==> src/rtl/udp_pkg.sv <==
// Shared defaults and the drain FSM state type for the payload drain controller.
package udp_pkg;

    localparam int ADDR_W_DEF = 10;
    localparam int DATA_W_DEF = 32;
    localparam int QDEPTH_DEF = 4;

    typedef enum logic [1:0] {
        ST_IDLE   = 2'd0,
        ST_LOAD   = 2'd1,
        ST_STREAM = 2'd2,
        ST_FLUSH  = 2'd3
    } drain_state_t;

endpackage

==> src/rtl/desc_fifo.sv <==
// Small descriptor FIFO; a push into a full queue is accepted only when a pop
// frees a slot in the same cycle.
module desc_fifo #(
    parameter int WIDTH = 10,
    parameter int DEPTH = 4
) (
    input  logic             clk,
    input  logic             rst_n,
    input  logic             push,
    input  logic [WIDTH-1:0] din,
    input  logic             pop,
    output logic [WIDTH-1:0] dout,
    output logic             full,
    output logic             empty
);

    localparam int PTR_W = (DEPTH > 1) ? $clog2(DEPTH) : 1;

    logic [PTR_W-1:0] wr_ptr_q, wr_ptr_d;
    logic [PTR_W-1:0] rd_ptr_q, rd_ptr_d;
    logic [PTR_W:0]   count_q, count_d;
    logic [WIDTH-1:0] mem_q [DEPTH];
    logic             wr_ok;
    logic             rd_ok;

    assign full  = (count_q == (PTR_W+1)'(DEPTH));
    assign empty = (count_q == '0);
    assign dout  = mem_q[rd_ptr_q];

    always_comb begin
        rd_ok    = pop && !empty;
        wr_ok    = push && (!full || rd_ok);
        wr_ptr_d = wr_ok ? wr_ptr_q + PTR_W'(1) : wr_ptr_q;
        rd_ptr_d = rd_ok ? rd_ptr_q + PTR_W'(1) : rd_ptr_q;
        count_d  = count_q;
        case ({wr_ok, rd_ok})
            2'b10:   count_d = count_q + (PTR_W+1)'(1);
            2'b01:   count_d = count_q - (PTR_W+1)'(1);
            default: count_d = count_q;
        endcase
    end

    always_ff @(posedge clk or negedge rst_n) begin
        if (!rst_n) begin
            wr_ptr_q <= '0;
            rd_ptr_q <= '0;
            count_q  <= '0;
        end else begin
            wr_ptr_q <= wr_ptr_d;
            rd_ptr_q <= rd_ptr_d;
            count_q  <= count_d;
        end
    end

    // Storage needs no reset; the pointers define which entries are live.
    always_ff @(posedge clk) begin
        if (wr_ok) begin
            mem_q[wr_ptr_q] <= din;
        end
    end

endmodule

==> src/rtl/payload_drain_ctrl.sv <==
// Drains queued payload frames from a 1-cycle-latency RAM into a valid/ready
// stream through a two-entry (output + skid) buffer.
//
// state  | meaning
// IDLE   | waiting for a descriptor; pops one when the queue is non-empty
// LOAD   | frame bounds known; drops zero-length frames, else reads the start word
// STREAM | reading successive words while the output buffer has room
// FLUSH  | all reads issued; waiting for the m_last word to be accepted
module payload_drain_ctrl
    import udp_pkg::*;
#(
    parameter int ADDR_W = ADDR_W_DEF,
    parameter int DATA_W = DATA_W_DEF,
    parameter int QDEPTH = QDEPTH_DEF
) (
    input  logic              clk,
    input  logic              rst_n,
    input  logic              start_read,
    input  logic [ADDR_W-1:0] last_addr,
    output logic              rd_en,
    output logic [ADDR_W-1:0] rd_addr,
    input  logic [DATA_W-1:0] rd_data,
    output logic [DATA_W-1:0] m_data,
    output logic              m_valid,
    output logic              m_last,
    input  logic              m_ready,
    output logic              busy,
    output logic              overflow,
    output logic [15:0]       frame_count
);

    drain_state_t state_q, state_d;

    logic [ADDR_W-1:0] end_q, end_d;
    logic [ADDR_W-1:0] prev_end_q, prev_end_d;
    logic [ADDR_W-1:0] cur_q, cur_d;
    logic              inflight_q, inflight_d;
    logic              inflight_last_q, inflight_last_d;
    logic              m_valid_q, m_valid_d;
    logic              m_last_q, m_last_d;
    logic [DATA_W-1:0] m_data_q, m_data_d;
    logic              skid_valid_q, skid_valid_d;
    logic              skid_last_q, skid_last_d;
    logic [DATA_W-1:0] skid_data_q, skid_data_d;
    logic              overflow_q, overflow_d;
    logic [15:0]       frame_count_q, frame_count_d;

    logic              fifo_pop;
    logic              fifo_full;
    logic              fifo_empty;
    logic [ADDR_W-1:0] fifo_dout;

    logic [ADDR_W-1:0] start_addr;
    logic              zero_len;
    logic              out_pop;
    logic [1:0]        occ_next;
    logic              room;
    logic              issue_last;

    desc_fifo #(
        .WIDTH (ADDR_W),
        .DEPTH (QDEPTH)
    ) u_desc_fifo (
        .clk   (clk),
        .rst_n (rst_n),
        .push  (start_read),
        .din   (last_addr),
        .pop   (fifo_pop),
        .dout  (fifo_dout),
        .full  (fifo_full),
        .empty (fifo_empty)
    );

    assign start_addr = prev_end_q + ADDR_W'(1);
    assign zero_len   = (end_q == prev_end_q);
    assign out_pop    = m_valid_q && m_ready;

    // Words that will still be buffered after this edge, counting the read in
    // flight; a new read is only issued if its word is guaranteed a slot.
    assign occ_next = 2'(m_valid_q) + 2'(skid_valid_q) + 2'(inflight_q) - 2'(out_pop);
    assign room     = (occ_next < 2'd2);

    always_ff @(posedge clk or negedge rst_n) begin
        if (!rst_n) begin
            state_q <= ST_IDLE;
        end else begin
            state_q <= state_d;
        end
    end

    always_comb begin
        state_d = state_q;
        case (state_q)
            ST_IDLE: begin
                if (!fifo_empty) state_d = ST_LOAD;
            end
            ST_LOAD: begin
                if (zero_len)                 state_d = ST_IDLE;
                else if (start_addr == end_q) state_d = ST_FLUSH;
                else                          state_d = ST_STREAM;
            end
            ST_STREAM: begin
                if (room && (cur_q == end_q)) state_d = ST_FLUSH;
            end
            ST_FLUSH: begin
                if (out_pop && m_last_q) state_d = ST_IDLE;
            end
            default: state_d = ST_IDLE;
        endcase
    end

    always_comb begin
        fifo_pop   = (state_q == ST_IDLE) && !fifo_empty;
        rd_en      = ((state_q == ST_LOAD) && !zero_len) ||
                     ((state_q == ST_STREAM) && room);
        rd_addr    = (state_q == ST_LOAD) ? start_addr : cur_q;
        issue_last = rd_en && (rd_addr == end_q);
        busy       = (state_q != ST_IDLE) || !fifo_empty;
    end

    always_comb begin
        end_d         = fifo_pop ? fifo_dout : end_q;
        prev_end_d    = ((state_q == ST_LOAD) && !zero_len) ? end_q : prev_end_q;
        cur_d         = cur_q;
        if (state_q == ST_LOAD) begin
            cur_d = start_addr + ADDR_W'(1);
        end else if ((state_q == ST_STREAM) && room) begin
            cur_d = cur_q + ADDR_W'(1);
        end
        inflight_d      = rd_en;
        inflight_last_d = issue_last;
        overflow_d      = overflow_q || (start_read && fifo_full && !fifo_pop);
        frame_count_d   = ((state_q == ST_FLUSH) && out_pop && m_last_q) ?
                          frame_count_q + 16'd1 : frame_count_q;

        m_valid_d    = m_valid_q;
        m_last_d     = m_last_q;
        m_data_d     = m_data_q;
        skid_valid_d = skid_valid_q;
        skid_last_d  = skid_last_q;
        skid_data_d  = skid_data_q;
        if (!m_valid_q || out_pop) begin
            if (skid_valid_q) begin
                m_valid_d    = 1'b1;
                m_data_d     = skid_data_q;
                m_last_d     = skid_last_q;
                skid_valid_d = inflight_q;
                skid_data_d  = rd_data;
                skid_last_d  = inflight_last_q;
            end else begin
                m_valid_d    = inflight_q;
                m_last_d     = inflight_q && inflight_last_q;
                if (inflight_q) m_data_d = rd_data;
                skid_valid_d = 1'b0;
            end
        end else if (inflight_q) begin
            skid_valid_d = 1'b1;
            skid_data_d  = rd_data;
            skid_last_d  = inflight_last_q;
        end
    end

    always_ff @(posedge clk or negedge rst_n) begin
        if (!rst_n) begin
            end_q           <= '0;
            prev_end_q      <= '1;
            cur_q           <= '0;
            inflight_q      <= 1'b0;
            inflight_last_q <= 1'b0;
            m_valid_q       <= 1'b0;
            m_last_q        <= 1'b0;
            m_data_q        <= '0;
            skid_valid_q    <= 1'b0;
            skid_last_q     <= 1'b0;
            skid_data_q     <= '0;
            overflow_q      <= 1'b0;
            frame_count_q   <= '0;
        end else begin
            end_q           <= end_d;
            prev_end_q      <= prev_end_d;
            cur_q           <= cur_d;
            inflight_q      <= inflight_d;
            inflight_last_q <= inflight_last_d;
            m_valid_q       <= m_valid_d;
            m_last_q        <= m_last_d;
            m_data_q        <= m_data_d;
            skid_valid_q    <= skid_valid_d;
            skid_last_q     <= skid_last_d;
            skid_data_q     <= skid_data_d;
            overflow_q      <= overflow_d;
            frame_count_q   <= frame_count_d;
        end
    end

    assign m_valid     = m_valid_q;
    assign m_last      = m_last_q;
    assign m_data      = m_data_q;
    assign overflow    = overflow_q;
    assign frame_count = frame_count_q;

endmodule

==> config.mk <==
export PLATFORM = ihp-sg13g2
export DESIGN_NAME = payload_drain_ctrl
export DESIGN_NICKNAME = d
export VERILOG_FILES = /design/src/rtl/udp_pkg.sv /design/src/rtl/desc_fifo.sv /design/src/rtl/payload_drain_ctrl.sv
export SDC_FILE = /design/constraint.sdc
export NUM_CORES = 1
export LEC_CHECK = 0
export BUFFER_PORTS_ARGS = -buffer_cell sg13g2_buf_2
export CAP_MARGIN = 20
export CORE_MARGIN = 30
export CORE_UTILIZATION = 30
export DETAILED_ROUTE_END_ITERATION = 16
export GPL_TIMING_DRIVEN = 0
export SYNTH_ARGS = -nofsm -noshare
export SYNTH_HDL_FRONTEND = slang
export SYNTH_HIERARCHICAL = 1
export SYNTH_SLANG_ARGS = --single-unit
==> constraint.sdc <==
create_clock -name clk -period 2.2 [get_ports clk]
set_input_delay 0.44 -clock clk [delete_from_list [all_inputs] [get_ports clk]]
set_output_delay 0.44 -clock clk [all_outputs]
set_load 0.03 [all_outputs]
==> ihp-sg13g2_excerpts/config.mk <==
# From ihp-sg13g2/config.mk (excerpt)
# The design's config.mk overrides what is set with ?=.
export DONT_USE_CELLS += \
sg13g2_lgcp_1 \
sg13g2_sighold \
sg13g2_slgcp_1 \
sg13g2_dfrbp_2
export MIN_ROUTING_LAYER    ?= Metal2
export MAX_ROUTING_LAYER    ?= Metal5
==> ihp-sg13g2_excerpts/tech.lef <==
# From ihp-sg13g2/lef/sg13g2_tech.lef (excerpt)
LAYER Metal1
  TYPE ROUTING ;
  DIRECTION HORIZONTAL ;
  PITCH 0.42 ;
  WIDTH 0.16 ;
END Metal1
LAYER Metal2
  TYPE ROUTING ;
  DIRECTION VERTICAL ;
  PITCH 0.48 ;
  WIDTH 0.20 ;
END Metal2
LAYER Metal3
  TYPE ROUTING ;
  DIRECTION HORIZONTAL ;
  PITCH 0.42 ;
  WIDTH 0.20 ;
END Metal3
LAYER Metal4
  TYPE ROUTING ;
  DIRECTION VERTICAL ;
  PITCH 0.48 ;
  WIDTH 0.20 ;
END Metal4
LAYER Metal5
  TYPE ROUTING ;
  DIRECTION HORIZONTAL ;
  PITCH 0.42 ;
  WIDTH 0.20 ;
END Metal5
# From ihp-sg13g2/lef/sg13g2_stdcell.lef (excerpt)
SITE CoreSite
  CLASS CORE ;
  SIZE 0.48 BY 3.78 ;
END CoreSite
==> ihp-sg13g2_excerpts/setRC.tcl <==
# From ihp-sg13g2/setRC.tcl (excerpt)
# Resistance in kohm and capacitance in pF, per um of wire. Final timing uses extracted values instead.
set_layer_rc -layer Metal2 -resistance 2.53519E-03 -capacitance 1.69121E-04
set_layer_rc -layer Metal3 -resistance 1.54329E-03 -capacitance 1.82832E-04
set_layer_rc -layer Metal4 -resistance 6.31424E-04 -capacitance 1.66454E-04
set_layer_rc -layer Metal5 -resistance 6.84051E-04 -capacitance 8.57431E-05
set_wire_rc -signal -resistance 2.07259E-03 -capacitance 1.73072E-04
set_wire_rc -clock -resistance 2.48603E-03 -capacitance 1.44812E-04
==> ihp-sg13g2_excerpts/cells.lib <==
/* Parts of the Liberty data used for synthesis and timing (excerpt, values as in the source).
   Cells: for some kinds of gate, the type with the most total area after synthesis of run 1. It
   also covers part of the worst setup path after synthesis of run 1. Some of that path's arcs have
   their delay table, in full. Where several tables fit an arc's edges, the slowest sets its delay;
   tables that set no delay on this path are left out. Other cells, attributes and tables are
   omitted. */
/* ihp-sg13g2/lib/sg13g2_stdcell_typ_1p20V_25C.lib */
library (sg13g2_stdcell_typ_1p20V_25C) {
  delay_model : table_lookup;
  capacitive_load_unit (1,pf);
  leakage_power_unit : "1pW";
  time_unit : "1ns";
  voltage_unit : "1V";
  nom_temperature : 25;
  nom_voltage : 1.2;
  operating_conditions (sg13g2_stdcell_typ_1p20V_25C) {
    process : 1;
    temperature : 25;
    voltage : 1.2;
  }
  lu_table_template (TIMING_DELAY_7x7ds1) {
    variable_1 : input_net_transition;
    variable_2 : total_output_net_capacitance;
  }
  cell (sg13g2_a21oi_1) {
    area : 9.072;
    cell_leakage_power : 114.477;
    pin (Y) {
      direction : "output";
      function : "!((A1*A2)+B1)";
    }
    pin (A1) {
      direction : "input";
      capacitance : 0.00301392;
      rise_capacitance : 0.00298592;
      fall_capacitance : 0.00304192;
    }
    pin (A2) {
      direction : "input";
      capacitance : 0.00304949;
      rise_capacitance : 0.00309582;
      fall_capacitance : 0.00300316;
    }
    pin (B1) {
      direction : "input";
      capacitance : 0.00287829;
      rise_capacitance : 0.0029488;
      fall_capacitance : 0.00280779;
    }
  }
  cell (sg13g2_dfrbpq_1) {
    area : 48.9888;
    cell_leakage_power : 510.516;
    pin (Q) {
      direction : "output";
      function : "IQ";
    }
    pin (CLK) {
      direction : "input";
      capacitance : 0.00276968;
      rise_capacitance : 0.00296935;
      fall_capacitance : 0.00253673;
    }
    pin (D) {
      direction : "input";
      capacitance : 0.00141962;
      rise_capacitance : 0.00140953;
      fall_capacitance : 0.00142972;
    }
    pin (RESET_B) {
      direction : "input";
      capacitance : 0.00508666;
      rise_capacitance : 0.00509659;
      fall_capacitance : 0.00507838;
    }
    ff (IQ,IQN) {
      clear : "RESET_B'";
      clocked_on : "CLK";
      next_state : "D";
    }
  }
  cell (sg13g2_mux2_1) {
    area : 18.144;
    cell_leakage_power : 246.339;
    pin (X) {
      direction : "output";
      function : "(!S*A0)+(S*A1)";
      timing () {
        related_pin : "S";
        timing_sense : negative_unate;
        timing_type : combinational;
        when : "(A0 * !A1)";
        cell_fall (TIMING_DELAY_7x7ds1) {
          index_1 ("0.0186, 0.0966, 0.174, 0.3294, 0.6408, 1.263, 2.5074");
          index_2 ("0.001, 0.0234, 0.039, 0.0648, 0.108, 0.18, 0.3");
          values ( \
            "0.138607, 0.204684, 0.240811, 0.299048, 0.395457, 0.555442, 0.821987", \
            "0.171992, 0.237997, 0.274246, 0.332492, 0.428918, 0.58914, 0.855724", \
            "0.193266, 0.259153, 0.295551, 0.353757, 0.450214, 0.610351, 0.876965", \
            "0.223782, 0.289763, 0.326061, 0.384371, 0.480781, 0.640974, 0.90745", \
            "0.268417, 0.334422, 0.370815, 0.429111, 0.525507, 0.685743, 0.952196", \
            "0.330238, 0.396961, 0.433315, 0.491585, 0.588106, 0.748273, 1.01484", \
            "0.412935, 0.481315, 0.517845, 0.576458, 0.672935, 0.833431, 1.0999" \
          );
        }
      }
    }
    pin (A0) {
      direction : "input";
      capacitance : 0.00278055;
      rise_capacitance : 0.00282301;
      fall_capacitance : 0.00273808;
    }
    pin (A1) {
      direction : "input";
      capacitance : 0.00288461;
      rise_capacitance : 0.0029269;
      fall_capacitance : 0.00284232;
    }
    pin (S) {
      direction : "input";
      capacitance : 0.00505031;
      rise_capacitance : 0.00509659;
      fall_capacitance : 0.00500403;
    }
  }
  cell (sg13g2_nor2b_2) {
    area : 12.7008;
    pin (Y) {
      direction : "output";
      function : "!(A+!B_N)";
      timing () {
        related_pin : "A";
        timing_sense : negative_unate;
        timing_type : combinational;
        cell_fall (TIMING_DELAY_7x7ds1) {
          index_1 ("0.0186, 0.0966, 0.174, 0.3294, 0.6408, 1.263, 2.5074");
          index_2 ("0.001, 0.0468, 0.078, 0.1296, 0.216, 0.36, 0.6");
          values ( \
            "0.0200522, 0.0762119, 0.112291, 0.171912, 0.271965, 0.438044, 0.715133", \
            "0.0392955, 0.122412, 0.161426, 0.222074, 0.321781, 0.488043, 0.765435", \
            "0.0494213, 0.157155, 0.202748, 0.268606, 0.370846, 0.537196, 0.814311", \
            "0.06187, 0.209249, 0.267419, 0.347226, 0.46118, 0.633665, 0.911071", \
            "0.0779327, 0.285803, 0.365152, 0.469308, 0.611523, 0.81034, 1.10478", \
            "0.0969394, 0.391791, 0.504998, 0.648573, 0.839886, 1.09313, 1.44283", \
            "0.116019, 0.526807, 0.692118, 0.90115, 1.1668, 1.51546, 1.96978" \
          );
        }
      }
    }
    pin (A) {
      direction : "input";
      capacitance : 0.00567165;
      rise_capacitance : 0.00582798;
      fall_capacitance : 0.00551533;
    }
    pin (B_N) {
      direction : "input";
      capacitance : 0.00268047;
      rise_capacitance : 0.00272502;
      fall_capacitance : 0.00263592;
    }
  }
  cell (sg13g2_xnor2_1) {
    area : 14.5152;
    cell_leakage_power : 194.767;
    pin (Y) {
      direction : "output";
      function : "!(A^B)";
    }
    pin (A) {
      direction : "input";
      capacitance : 0.00562179;
      rise_capacitance : 0.00565498;
      fall_capacitance : 0.0055886;
    }
    pin (B) {
      direction : "input";
      capacitance : 0.00508831;
      rise_capacitance : 0.00510961;
      fall_capacitance : 0.00506701;
    }
  }
}
Cells and area after synthesis of run 1, for the excerpt's cell types
Cells by type: dfrbpq_1 (count 166, area 8132.1 um2); mux2_1 (count 83, area 1506.0 um2); a21oi_1 (count 82, area 743.9 um2); xnor2_1 (count 37, area 537.1 um2); nor2b_2 (count 1, area 12.7 um2); types not in the excerpt (33) (count 391, area 3967.7 um2); all cells (count 760, area 14899.5 um2).

Cell delays on the worst setup path before layout of run 1
Ideal clock, no wire load.

Path type: register -> register. Clock arrival at the launching flip-flop: 0.0000 ns.

Arcs: dfrbpq_1 (timing arc CLK->Q, edge in and out rise->rise, input slew 0.0000 ns, fanout 8, load 0.0267 pF, cell delay 0.2217 ns); nor3_1 (timing arc A->Y, edge in and out rise->fall, input slew 0.1164 ns, fanout 5, load 0.0129 pF, cell delay 0.1016 ns); nor3_1 (timing arc C->Y, edge in and out fall->rise, input slew 0.0713 ns, fanout 6, load 0.0278 pF, cell delay 0.3142 ns); buf_1 (timing arc A->X, edge in and out rise->rise, input slew 0.3764 ns, fanout 10, load 0.0509 pF, cell delay 0.2860 ns); buf_16 (timing arc A->X, edge in and out rise->rise, input slew 0.2159 ns, fanout 10, load 0.0347 pF, cell delay 0.1347 ns); nor2b_2 (timing arc A->Y, edge in and out rise->fall, input slew 0.0320 ns, fanout 3, load 0.0139 pF, cell delay 0.0405 ns); nand2_2 (timing arc B->Y, edge in and out fall->rise, input slew 0.0402 ns, fanout 3, load 0.0088 pF, cell delay 0.0433 ns); and4_1 (timing arc D->X, edge in and out rise->rise, input slew 0.0359 ns, fanout 1, load 0.0087 pF, cell delay 0.1744 ns); buf_8 (timing arc A->X, edge in and out rise->rise, input slew 0.0607 ns, fanout 10, load 0.0510 pF, cell delay 0.0960 ns); mux2_1 (timing arc S->X, edge in and out rise->fall, input slew 0.0402 ns, fanout 1, load 0.0014 pF, cell delay 0.1491 ns).

Arrival: 1.5615 ns. Required time: 2.0784 ns. Slack: 0.5169 ns.

==> summary.md, run 1 <==
| Metric | Value |
|---|---|
| Sw Share | 26.40% |
| Combinational Power Share | 28.5% |
| Sequential share of the synthesized area | 54.58% |
| Maximum frequency from static timing analysis | 475.8 MHz |
| Worst reg-to-reg setup slack | 0.21 ns |
| Unrepaired setup endpoints after global routing | yes |
| Final nets | 1,077 |
| CP Capture Type | output pin |
| Gate Count Post-Synth | 760 |
| Height of the die | 282.9 µm |
| Initial antenna violation count | 0 |
| Internal Dissipation | 9.720 mW |
| Power share of the sequential group | 47.4% |
| Die Outline Area | 80,010 µm² |
| Max Clock Skew | 0.007172 ns |
| Post-detailed-route count of antenna-violating nets | 0 |
| Status | finished, violations left |
| Worst min path class | input port to flip-flop |
| Cell chosen for the clock root | buf_8 |
| Library cells used by synthesis | 38 |
| Global-route usage over all layers | 5.185% |
| Number of sinks handled by clock tree synthesis | 166 |
| Total Power | 13.21 mW |
| Minimum clock period after layout | 2.102 ns |
| Number of failing hold endpoints at the final stage | 0 |
| Skew-Pair Late Insertion Delay | 0.37 ns |
| Avg Vias per Cell | 6.005 |
| Number of global-route vias before repair | 6,672 |
| Hold Crit Depth | 2 |
| Share of total power in the clock network | 24.1% |
| Prevailing post-synth register cell | dfrbpq_1 |
| Clock tree from TritonCTS | done |
| Drt first-iter violations | 307 |
| Post-place instance area | 16,600 µm² |
| Largest net degree at the start of global routing | 17 |
| Top post-synthesis cells by area | dfrbpq_1, mux2_1, a21oi_1 |
| Core region area | 48,720 µm² |
| Number of max-fanout violations in the final report | 1 |
| YS warnings | 4 |
| Vias after detailed routing | 6,215 |
| Final slew viol count | 0 |
| Aggregate global routing overflow | 0 |
| Starting Density | 30.58% |
| Ports placed on the boundary | 109 |
| Origin of the worst min-delay path | rd_data[2] |
| Share of layout cells above drive strength 1 | 19.61% |
| Worst supply voltage drop on vdd | 8103 µV |
| Fin util | 37.66% |
| Logic depth of the worst register-to-register path | 12 |
| Detail Placement HPWL | 24,450 µm |
| Most used cells in the layout excluding fill and tap cells | dfrbpq_1, buf_2, buf_1, mux2_1, a21oi_1 |
| Critical R2R Launch | u_desc_fifo/count_q[0]$_DFFE_PN0P_ |
| Violated checks | fanout limit |
| Final estimated routing congestion in global placement | 0.5430 |
| Worst Slack Setup Final | 0.09843 ns |
| Area fraction of the dominant cell type after synthesis | 54.58% |
| Critical Path RT | 1.76 ns |
| # port buffers | 108 |
| P per Cell Area | 719.8 nW/µm² |
| LEAKAGE | 2021 nW |
| Commonest non-fill, non-tap cell in the layout | dfrbpq_1 |
| Residual DRC | 0 |
| Mapped cell area | 14,900 µm² |
| Worst max-slew margin expressed relative to the limit | 83.82% |
| Avg Synthesized Cell Area | 19.61 µm² |
| Maximum buffer depth of the clock tree | 3 |
| Chip width | 282.9 µm |
| Destination of the worst register-to-register timing path | u_desc_fifo/mem_q[2][5]$_DFFE_PP_ |
| Critical path launch point type | flip-flop |
| Share of the clock period used by the worst path after layout | 95.53% |
| Net switching power | 3.487 mW |
| Area of all placed cells without fillers | 18,350 µm² |
| Clock transition time at the flip-flop clock pins of the worst setup and hold paths | 0.03 ns |
| Number of buffers created by CTS | 49 |
| Tap cells | 0 |
| Worst Hold Endpoint | skid_data_q[2]$_DFFE_PN0P_ |
| Max-cap violations | 0 |
| Arrival time reported for the critical path endpoint | 1.66 ns |
| Slew at the pin closest to its max-slew limit | 0.4057 ns |
| Std-Cell Rows | 58 |
| Final setup viols | 0 |
| Biggest fanout along the worst timing path | 8 |
| Antenna cell count | 0 |
| Library cell occupying the most area in the post-synthesis netlist | dfrbpq_1 |
| Routed Wire Length | 31,620 µm |
| Number of H-tree levels | 5 |
| Routed wire per std cell | 30.55 µm |
| Area grow syn2layout | 23.16% |
| Class of the most critical setup path | flip-flop to output pin |
| Placement Setup Slack | -0.5047 ns |
| Hold-fix buffer count after cts | 0 |
| Wire length of the first global-routing pass | 48,010 µm |
| Number of synthesized register bits | 166 |
| Count of TritonRoute iterations in the first routing pass | 4 |
-- layer usage --
metal	GRT usage [%]	up-vias	wire, µm
Metal5	0	-	0
Metal4	0	0	678
Metal3	8.895	95	14870
Metal2	12.15	2857	16070
Metal1	-	3263	-
-- worst max-delay path: stages (launching register included) --
cell,delay (ns)
dfrbpq_1,0.16
buf_2,0.08
buf_1,0.16
nor4_2,0.21
nand2_1,0.17
a221oi_1,0.26
inv_2,0.10
buf_2,0.15
-- how the worst max path moves through the flow --
stage                                       startpoint                                 to  slack, ns
floorplan           u_desc_fifo/count_q[0]$_DFFE_PN0P_  u_desc_fifo/mem_q[2][0]$_DFFE_PP_       0.52
global placement                                 rst_n               end_q[3]$_DFFE_PN0P_      -0.16
detailed placement  u_desc_fifo/count_q[0]$_DFFE_PN0P_  u_desc_fifo/mem_q[2][3]$_DFFE_PP_      -0.50
CTS                             state_q[1]$_DFFE_PN0P_                              rd_en      0.008
global route                 prev_end_q[5]$_DFFE_PN1P_                         rd_addr[8]      -0.02
finish                       prev_end_q[5]$_DFFE_PN1P_                         rd_addr[8]        0.1
-- cell type report --
| class | instances | area [µm²] |
|---|---|---|
| fill | 3026 | 30370 |
| sequential | 166 | 8132 |
| multi-input combinational | 511 | 6082 |
| timing repair buffer | 181 | 1564 |
| clock buffer | 49 | 1504 |
| buffer | 56 | 602.4 |
| tie | 40 | 290.3 |
| inverter | 26 | 143.3 |
| clock inverter | 6 | 32.66 |
-- sequential cells by signal (all words and copies together), names as in the netlist, 2 cells and up --
signal                count
u_desc_fifo/rd_ptr_q      2
cur_q                    10
u_desc_fifo/count_q       3
prev_end_q               10
state_q                   2
m_data                   32
end_q                    10
u_desc_fifo/mem_q        40
u_desc_fifo/wr_ptr_q      2
skid_data_q              32
frame_count              16
-- power groups by stage --
stage          registers, mW  logic (mW)  clock network, mW
2_1_floorplan           6.45        2.36                  0
3_3_place_gp            6.26        3.56                  0
3_5_place_dp            6.30        3.73                  0
4_1_cts                 6.27        3.78               3.22
5_1_grt                 6.37        4.12               3.37
6_report                6.26        3.76               3.18
-- metrics by stage --
stage	instances	TNS, ns	hold slack [ns]
after floorplan	799	0	0.2700
after global placement	907	-9.616	0.2695
after detailed placement	967	-16.31	0.2720
after CTS	1027	0	0.2459
after global routing	1035	-0.01928	0.2416
final	1035	0	0.2732
-- repair_timing --
action | 4_1_cts | 5_1_grt
setup buffers | 5 | 8
setup endpoints to repair | 43 | 20
pin swaps | 3 | 3
gates resized for setup | 13 | 12
cloned | 0 | 0
-- cell usage after synthesis (4+ instances only) --
cell type    n
dfrbpq_1   166
mux2_1      83
a21oi_1     82
nor2_1      58
nand2_1     41
and2_1      39
buf_1       39
o21ai_1     38
xnor2_1     37
inv_1       25
xor2_1      25
nor3_1      14
nand3_1     12
a22oi_1     10
mux4_1      10
nand4_1     10
buf_2        8
nor4_1       8
buf_8        7
nand2b_1     7
nor2b_1      6
and4_1       5
a21o_1       4
a221oi_1     4
nand3b_1     4
-- cells by family after synthesis --
kind of cell	share of synthesized area (%)
simple gates	12.94
flops	54.58
compound gates	8.863
mux	12.66
buf+inv	4.859
xor+xnor	6.040
other cells	0.04871
Note: power is estimated with default switching activity, not from simulation.
==> inputs of run 2 (changes only) <==
==> constraint.sdc (replaced) <==
create_clock -name clk -period 2 [get_ports clk]
set_input_delay 0.4 -clock clk [delete_from_list [all_inputs] [get_ports clk]]
set_output_delay 0.4 -clock clk [all_outputs]
set_load 0.03 [all_outputs]
==> run 2 against run 1 <==
Against the previous run: the run still ends with fanout limit unresolved; clock power up 10%; critical endpoint is now rd_en; register-to-register slack worse by 0.03 ns; sequential power up 11%; global-route usage up 0.059 points.
==> summary.md, run 2 (synthesis results as in run 1) <==
| Metric | Value |
|---|---|
| Slew at the pin closest to its max-slew limit | 0.4057 ns |
| LEAKAGE | 2007 nW |
| Final slew viol count | 0 |
| Height of the die | 282.9 µm |
| Chip width | 282.9 µm |
| Sequential Area | 8147 µm² |
| Most used cells in the layout excluding fill and tap cells | dfrbpq_1, buf_2, buf_1, mux2_1, a21oi_1 |
| Die Outline Area | 80,010 µm² |
| Area grow syn2layout | 25.86% |
| Placement Setup Slack | -0.7047 ns |
| Unrepaired setup endpoints after global routing | yes |
| Count of TritonRoute iterations in the first routing pass | 4 |
| Maximum buffer depth of the clock tree | 3 |
| Number of H-tree levels | 5 |
| Routed Wire Length | 32,050 µm |
| # port buffers | 108 |
| Worst Slack Setup Final | 0.03107 ns |
| Number of failing hold endpoints at the final stage | 0 |
| Critical Path RT | 1.60 ns |
| Final estimated routing congestion in global placement | 0.5430 |
| Filler instances | 2,983 |
| Ports placed on the boundary | 109 |
| Flip-flop count of the largest register after layout | 40 |
| Largest net degree at the start of global routing | 17 |
| Final nets | 1,102 |
| Biggest fanout along the worst timing path | 6 |
| Total Power | 14.79 mW |
| Minimum clock period after layout | 1.969 ns |
| Worst supply voltage drop on vdd | 7904 µV |
| Tap cells | 0 |
| Worst reg-to-reg setup slack | 0.18 ns |
| Metal3 Routed Length | 14,960 µm |
| Avg Vias per Cell | 5.937 |
| Cell chosen for the clock root | buf_8 |
| Detail Placement HPWL | 24,450 µm |
| Antenna cell count | 0 |
| Violated checks | fanout limit |
| Critical path launch point type | flip-flop |
| P per Cell Area | 788.7 nW/µm² |
| Residual DRC | 0 |
| Drt first-iter violations | 274 |
| Maximum frequency from static timing analysis | 507.9 MHz |
| Max-cap violations | 0 |
| Hold-fix buffer count after cts | 0 |
| Clock tree from TritonCTS | done |
| Aggregate global routing overflow | 0 |
| Top Metal Used | Metal4 |
| Final setup viols | 0 |
| Max Clock Skew | 0.007069 ns |
| Total area of multi-input combinational cells | 6089 µm² |
| Register name with the most flops | u_desc_fifo/mem_q |
| Status | finished, violations left |
| Worst min path class | input port to flip-flop |
| Starting Density | 30.58% |
| Post-detailed-route count of antenna-violating nets | 0 |
| Number of max-fanout violations in the final report | 1 |
| Commonest non-fill, non-tap cell in the layout | dfrbpq_1 |
| CP Capture Type | output pin |
| Std-Cell Rows | 58 |
| Skew-Pair Late Insertion Delay | 0.37 ns |
| Routed wire per std cell | 30.23 µm |
| Share of layout cells above drive strength 1 | 20.94% |
| Number of buffers created by CTS | 49 |
| Wire length of the first global-routing pass | 48,590 µm |
| Class of the most critical setup path | flip-flop to output pin |
| Setup_tns | 0 ns |
| Clock transition time at the flip-flop clock pins of the worst setup and hold paths | 0.03 ns |
| Share of the clock period used by the worst path after layout | 98.45% |
| Metal2 Wirelength | 16,300 µm |
| Number of global-route vias before repair | 6,736 |
| Global-route usage over all layers | 5.244% |
| Arrival time reported for the critical path endpoint | 1.57 ns |
| Vias after detailed routing | 6,293 |
| Initial antenna violation count | 0 |
| Worst max-slew margin expressed relative to the limit | 83.82% |
| Core region area | 48,720 µm² |
| Number of sinks handled by clock tree synthesis | 166 |
| Routed wire length on Metal4 | 785 µm |
run 2: changes by cell type in the layout (fill, tap and decap cells not counted), sizes merged:
cell / delta
buf: +25
run 2: worst max-delay path: stages (launching register included):
cell	delay, ns
dfrbpq_2	0.19
buf_8	0.08
buf_16	0.07
xor2_1	0.12
nand4_1	0.17
nor4_2	0.20
buf_1	0.12
o21ai_1	0.06
buf_2	0.11
buf_8	0.09
run 2: what timing repair did:
action                                  in CTS  in global routing
pin swaps                                    7                  7
gates resized for setup                     29                 33
setup buffers                               22                 21
endpoints found under the setup margin      53                 41
run 2: metrics by stage:
step | hold WS, ns | std cells | area (µm²) | util [%]
after global placement | 0.2695 | 907 | 16160 | 33.17
final | 0.2330 | 1060 | 18750 | 38.49
after global routing | 0.2016 | 1060 | 18750 | 38.49
after CTS | 0.2059 | 1044 | 18440 | 37.84
after detailed placement | 0.2720 | 967 | 16600 | 34.07
after floorplan | 0.2700 | 799 | 15180 | -
run 2: final timing paths:
kind                                             startpoint                           to  depth (start not counted)
worst max-delay path              prev_end_q[2]$_DFFE_PN1P_                        rd_en                          9
max in group asynchronous                             rst_n   skid_data_q[1]$_DFFE_PN0P_                          7
worst min-delay path                             rd_data[2]   skid_data_q[2]$_DFFE_PN0P_                          2
min in group asynchronous                             rst_n       m_data[25]$_DFFE_PN0P_                          3
worst max register to register    prev_end_q[2]$_DFFE_PN1P_    prev_end_q[3]$_DFFE_PN1P_                         18
worst min register to register  frame_count[15]$_DFFE_PN0P_  frame_count[15]$_DFFE_PN0P_                          1
run 2: final cells by class:
class | count | share of cell area [%]
flip-flops and latches | 166 | 43.44
multi-input cells | 511 | 32.47
repair buffers | 209 | 10.10
clock buffers | 49 | 8.021
plain buffers | 53 | 3.483
tie cells | 40 | 1.548
inverters | 26 | 0.7643
clock inverters | 6 | 0.1741
run 2: report_power, final:
| part | switching [mW] | total (mW) | internal [mW] |
|---|---|---|---|
| combinational | 2.24 | 4.36 | 2.12 |
| clock | 1.12 | 3.50 | 2.38 |
| sequential | 0.526 | 6.92 | 6.40 |
run 2: layer usage:
metal / up-vias / global-route usage [%]
Metal1: 3312 / -
Metal2: 2891 / 12.36
Metal3: 90 / 8.925
Metal4: 0 / 0.01593
Metal5: - / 0
==> inputs of run 3 (changes only) <==
--- a/config.mk
+++ b/config.mk
@@ -8,9 +8,10 @@
 export BUFFER_PORTS_ARGS = -buffer_cell sg13g2_buf_2
 export CAP_MARGIN = 20
 export CORE_MARGIN = 30
-export CORE_UTILIZATION = 30
+export CORE_UTILIZATION = 58
 export DETAILED_ROUTE_END_ITERATION = 16
 export GPL_TIMING_DRIVEN = 0
+export PLACE_DENSITY = 0.82
 export SYNTH_ARGS = -nofsm -noshare
 export SYNTH_HDL_FRONTEND = slang
 export SYNTH_HIERARCHICAL = 1
==> run 3 against run 2 <==
Against the previous run: the run still ends with fanout limit unresolved; combinational power is essentially flat; worst setup slack improved by 0.040 ns; total power fell by 0.10%; highest routed layer is now Metal5.
==> summary.md, run 3 (synthesis results as in run 1) <==
| Metric | Value |
|---|---|
| Status | finished, violations left |
| Violated checks | fanout limit |
| Wire length of the first global-routing pass | 46,580 µm |
| Count of TritonRoute iterations in the first routing pass | 4 |
| Biggest fanout along the worst timing path | 8 |
| Height of the die | 220.3 µm |
| Metal3 Routed Length | 12,920 µm |
| P per Cell Area | 792.4 nW/µm² |
| Routed wire per std cell | 29.63 µm |
| Register name with the most flops | u_desc_fifo/mem_q |
| Cell chosen for the clock root | buf_8 |
| Unrepaired setup endpoints after global routing | yes |
| Top Metal Used | Metal5 |
| Hold-fix buffer count after cts | 0 |
| Core region area | 25,380 µm² |
| Worst max-slew margin expressed relative to the limit | 83.46% |
| Worst min path class | input port to flip-flop |
| Initial antenna violation count | 0 |
| Worst supply voltage drop on vdd | 9029 µV |
| LEAKAGE | 574.5 nW |
| Routed Wire Length | 31,290 µm |
| Class of the most critical setup path | flip-flop to flip-flop |
| Max-cap violations | 0 |
| Chip width | 220.3 µm |
| Commonest non-fill, non-tap cell in the layout | dfrbpq_1 |
| Share of the clock period used by the worst path after layout | 96.46% |
| Most used cells in the layout excluding fill and tap cells | dfrbpq_1, buf_2, buf_1, mux2_1, a21oi_1 |
| Starting Density | 58.72% |
| Critical path launch point type | flip-flop |
| Number of failing hold endpoints at the final stage | 0 |
| Worst hold slack after final layout | 0.2289 ns |
| Area grow syn2layout | 25.16% |
| Tap cells | 0 |
| Final slew viol count | 0 |
| Flip-flop count of the largest register after layout | 40 |
| Worst Slack Setup Final | 0.07076 ns |
| Ports placed on the boundary | 109 |
| Number of H-tree levels | 5 |
| Clock transition time at the flip-flop clock pins of the worst setup and hold paths | 0.03 ns |
| Number of buffers created by CTS | 49 |
| Slew at the pin closest to its max-slew limit | 0.4147 ns |
| # port buffers | 108 |
| Final nets | 1,098 |
| Maximum frequency from static timing analysis | 518.3 MHz |
| Aggregate global routing overflow | 0 |
| Share of layout cells above drive strength 1 | 20.93% |
| Residual DRC | 0 |
| Metal2 Wirelength | 17,180 µm |
| Final setup viols | 0 |
| Skew-Pair Late Insertion Delay | 0.37 ns |
| Post-detailed-route count of antenna-violating nets | 0 |
| Clock tree from TritonCTS | done |
| Number of sinks handled by clock tree synthesis | 166 |
| Avg Vias per Cell | 6.168 |
| Detail Placement HPWL | 22,630 µm |
| Global-route usage over all layers | 8.334% |
| Max Clock Skew | 0.009505 ns |
| Minimum clock period after layout | 1.929 ns |
| Number of global-route vias before repair | 6,593 |
| Largest net degree at the start of global routing | 17 |
| Drt first-iter violations | 344 |
| Vias after detailed routing | 6,513 |
| Std-Cell Rows | 42 |
| Placement Setup Slack | -0.6874 ns |
| Die Outline Area | 48,520 µm² |
| Routed wire length on Metal4 | 1184 µm |
| Maximum buffer depth of the clock tree | 3 |
| Number of max-fanout violations in the final report | 1 |
| Final estimated routing congestion in global placement | 0.5190 |
| CP Capture Type | flip-flop |
| Antenna cell count | 0 |
| Arrival time reported for the critical path endpoint | 2.14 ns |
| Critical Path RT | 2.21 ns |
-- run 3: final timing paths --
kind	depth (start not counted)	slack [ns]	to	start
min in group asynchronous	2	0.42	prev_end_q[2]$_DFFE_PN1P_	rst_n
worst min register to register	1	0.29	frame_count[0]$_DFFE_PN0P_	frame_count[0]$_DFFE_PN0P_
worst max register to register	15	0.07	inflight_last_q$_DFF_PN0_	prev_end_q[5]$_DFFE_PN1P_
max in group asynchronous	4	1.12	m_data[6]$_DFFE_PN0P_	rst_n
worst min-delay path	2	0.23	skid_data_q[22]$_DFFE_PN0P_	rd_data[22]
worst max-delay path	15	0.07	inflight_last_q$_DFF_PN0_	prev_end_q[5]$_DFFE_PN1P_
-- run 3: cell type report --
| type | count | area [µm²] |
|---|---|---|
| clock inverters | 6 | 32.66 |
| inverters | 26 | 143.3 |
| repair buffers | 206 | 1843 |
| flip-flops and latches | 166 | 8141 |
| plain buffers | 52 | 613.3 |
| clock buffers | 49 | 1504 |
| multi-input cells | 511 | 6080 |
| tie cells | 40 | 290.3 |
| fillers | 1048 | 6728 |
-- run 3: power by group --
part           total, mW  switching (mW)  internal, mW
Sequential          6.95           0.551          6.40
Combinational       4.34            2.27          2.07
Clock               3.49            1.11          2.38
-- run 3: repair_timing --
action | in CTS | in global routing
setup buffers | 22 | 16
pin swaps | 7 | 6
resized for setup | 30 | 25
setup endpoints to repair | 54 | 39
-- run 3: routing by layer --
metal	global-route usage (%)	vias up
Metal1	-	3312
Metal2	21.72	3006
Metal3	12.38	193
Metal4	0.2699	2
Metal5	0	-
-- run 3: worst max-delay path: stages, from the launching register on --
cell and delay (ns):
dfrbpq_1 0.17, buf_2 0.08, buf_2 0.13, nor4_2 0.19, nand2_2 0.11, a221oi_1 0.22
buf_1 0.12, buf_1 0.07, buf_1 0.07, buf_1 0.07, buf_1 0.06, buf_1 0.06
buf_1 0.07, xor2_1 0.11, o21ai_1 0.07, nor4_1 0.16
-- run 3: through the flow --
step	cells	utilization, %	TNS, ns	cell area (µm²)	power, mW
2_1_floorplan	799	-	0	15180	9.694
3_3_place_gp	907	63.69	-22.86	16160	10.71
3_5_place_dp	968	65.44	-24.46	16610	10.98
4_1_cts	1044	72.64	0	18430	14.61
5_1_grt	1056	73.49	-0.07155	18650	15.38
6_report	1056	73.49	0	18650	14.78
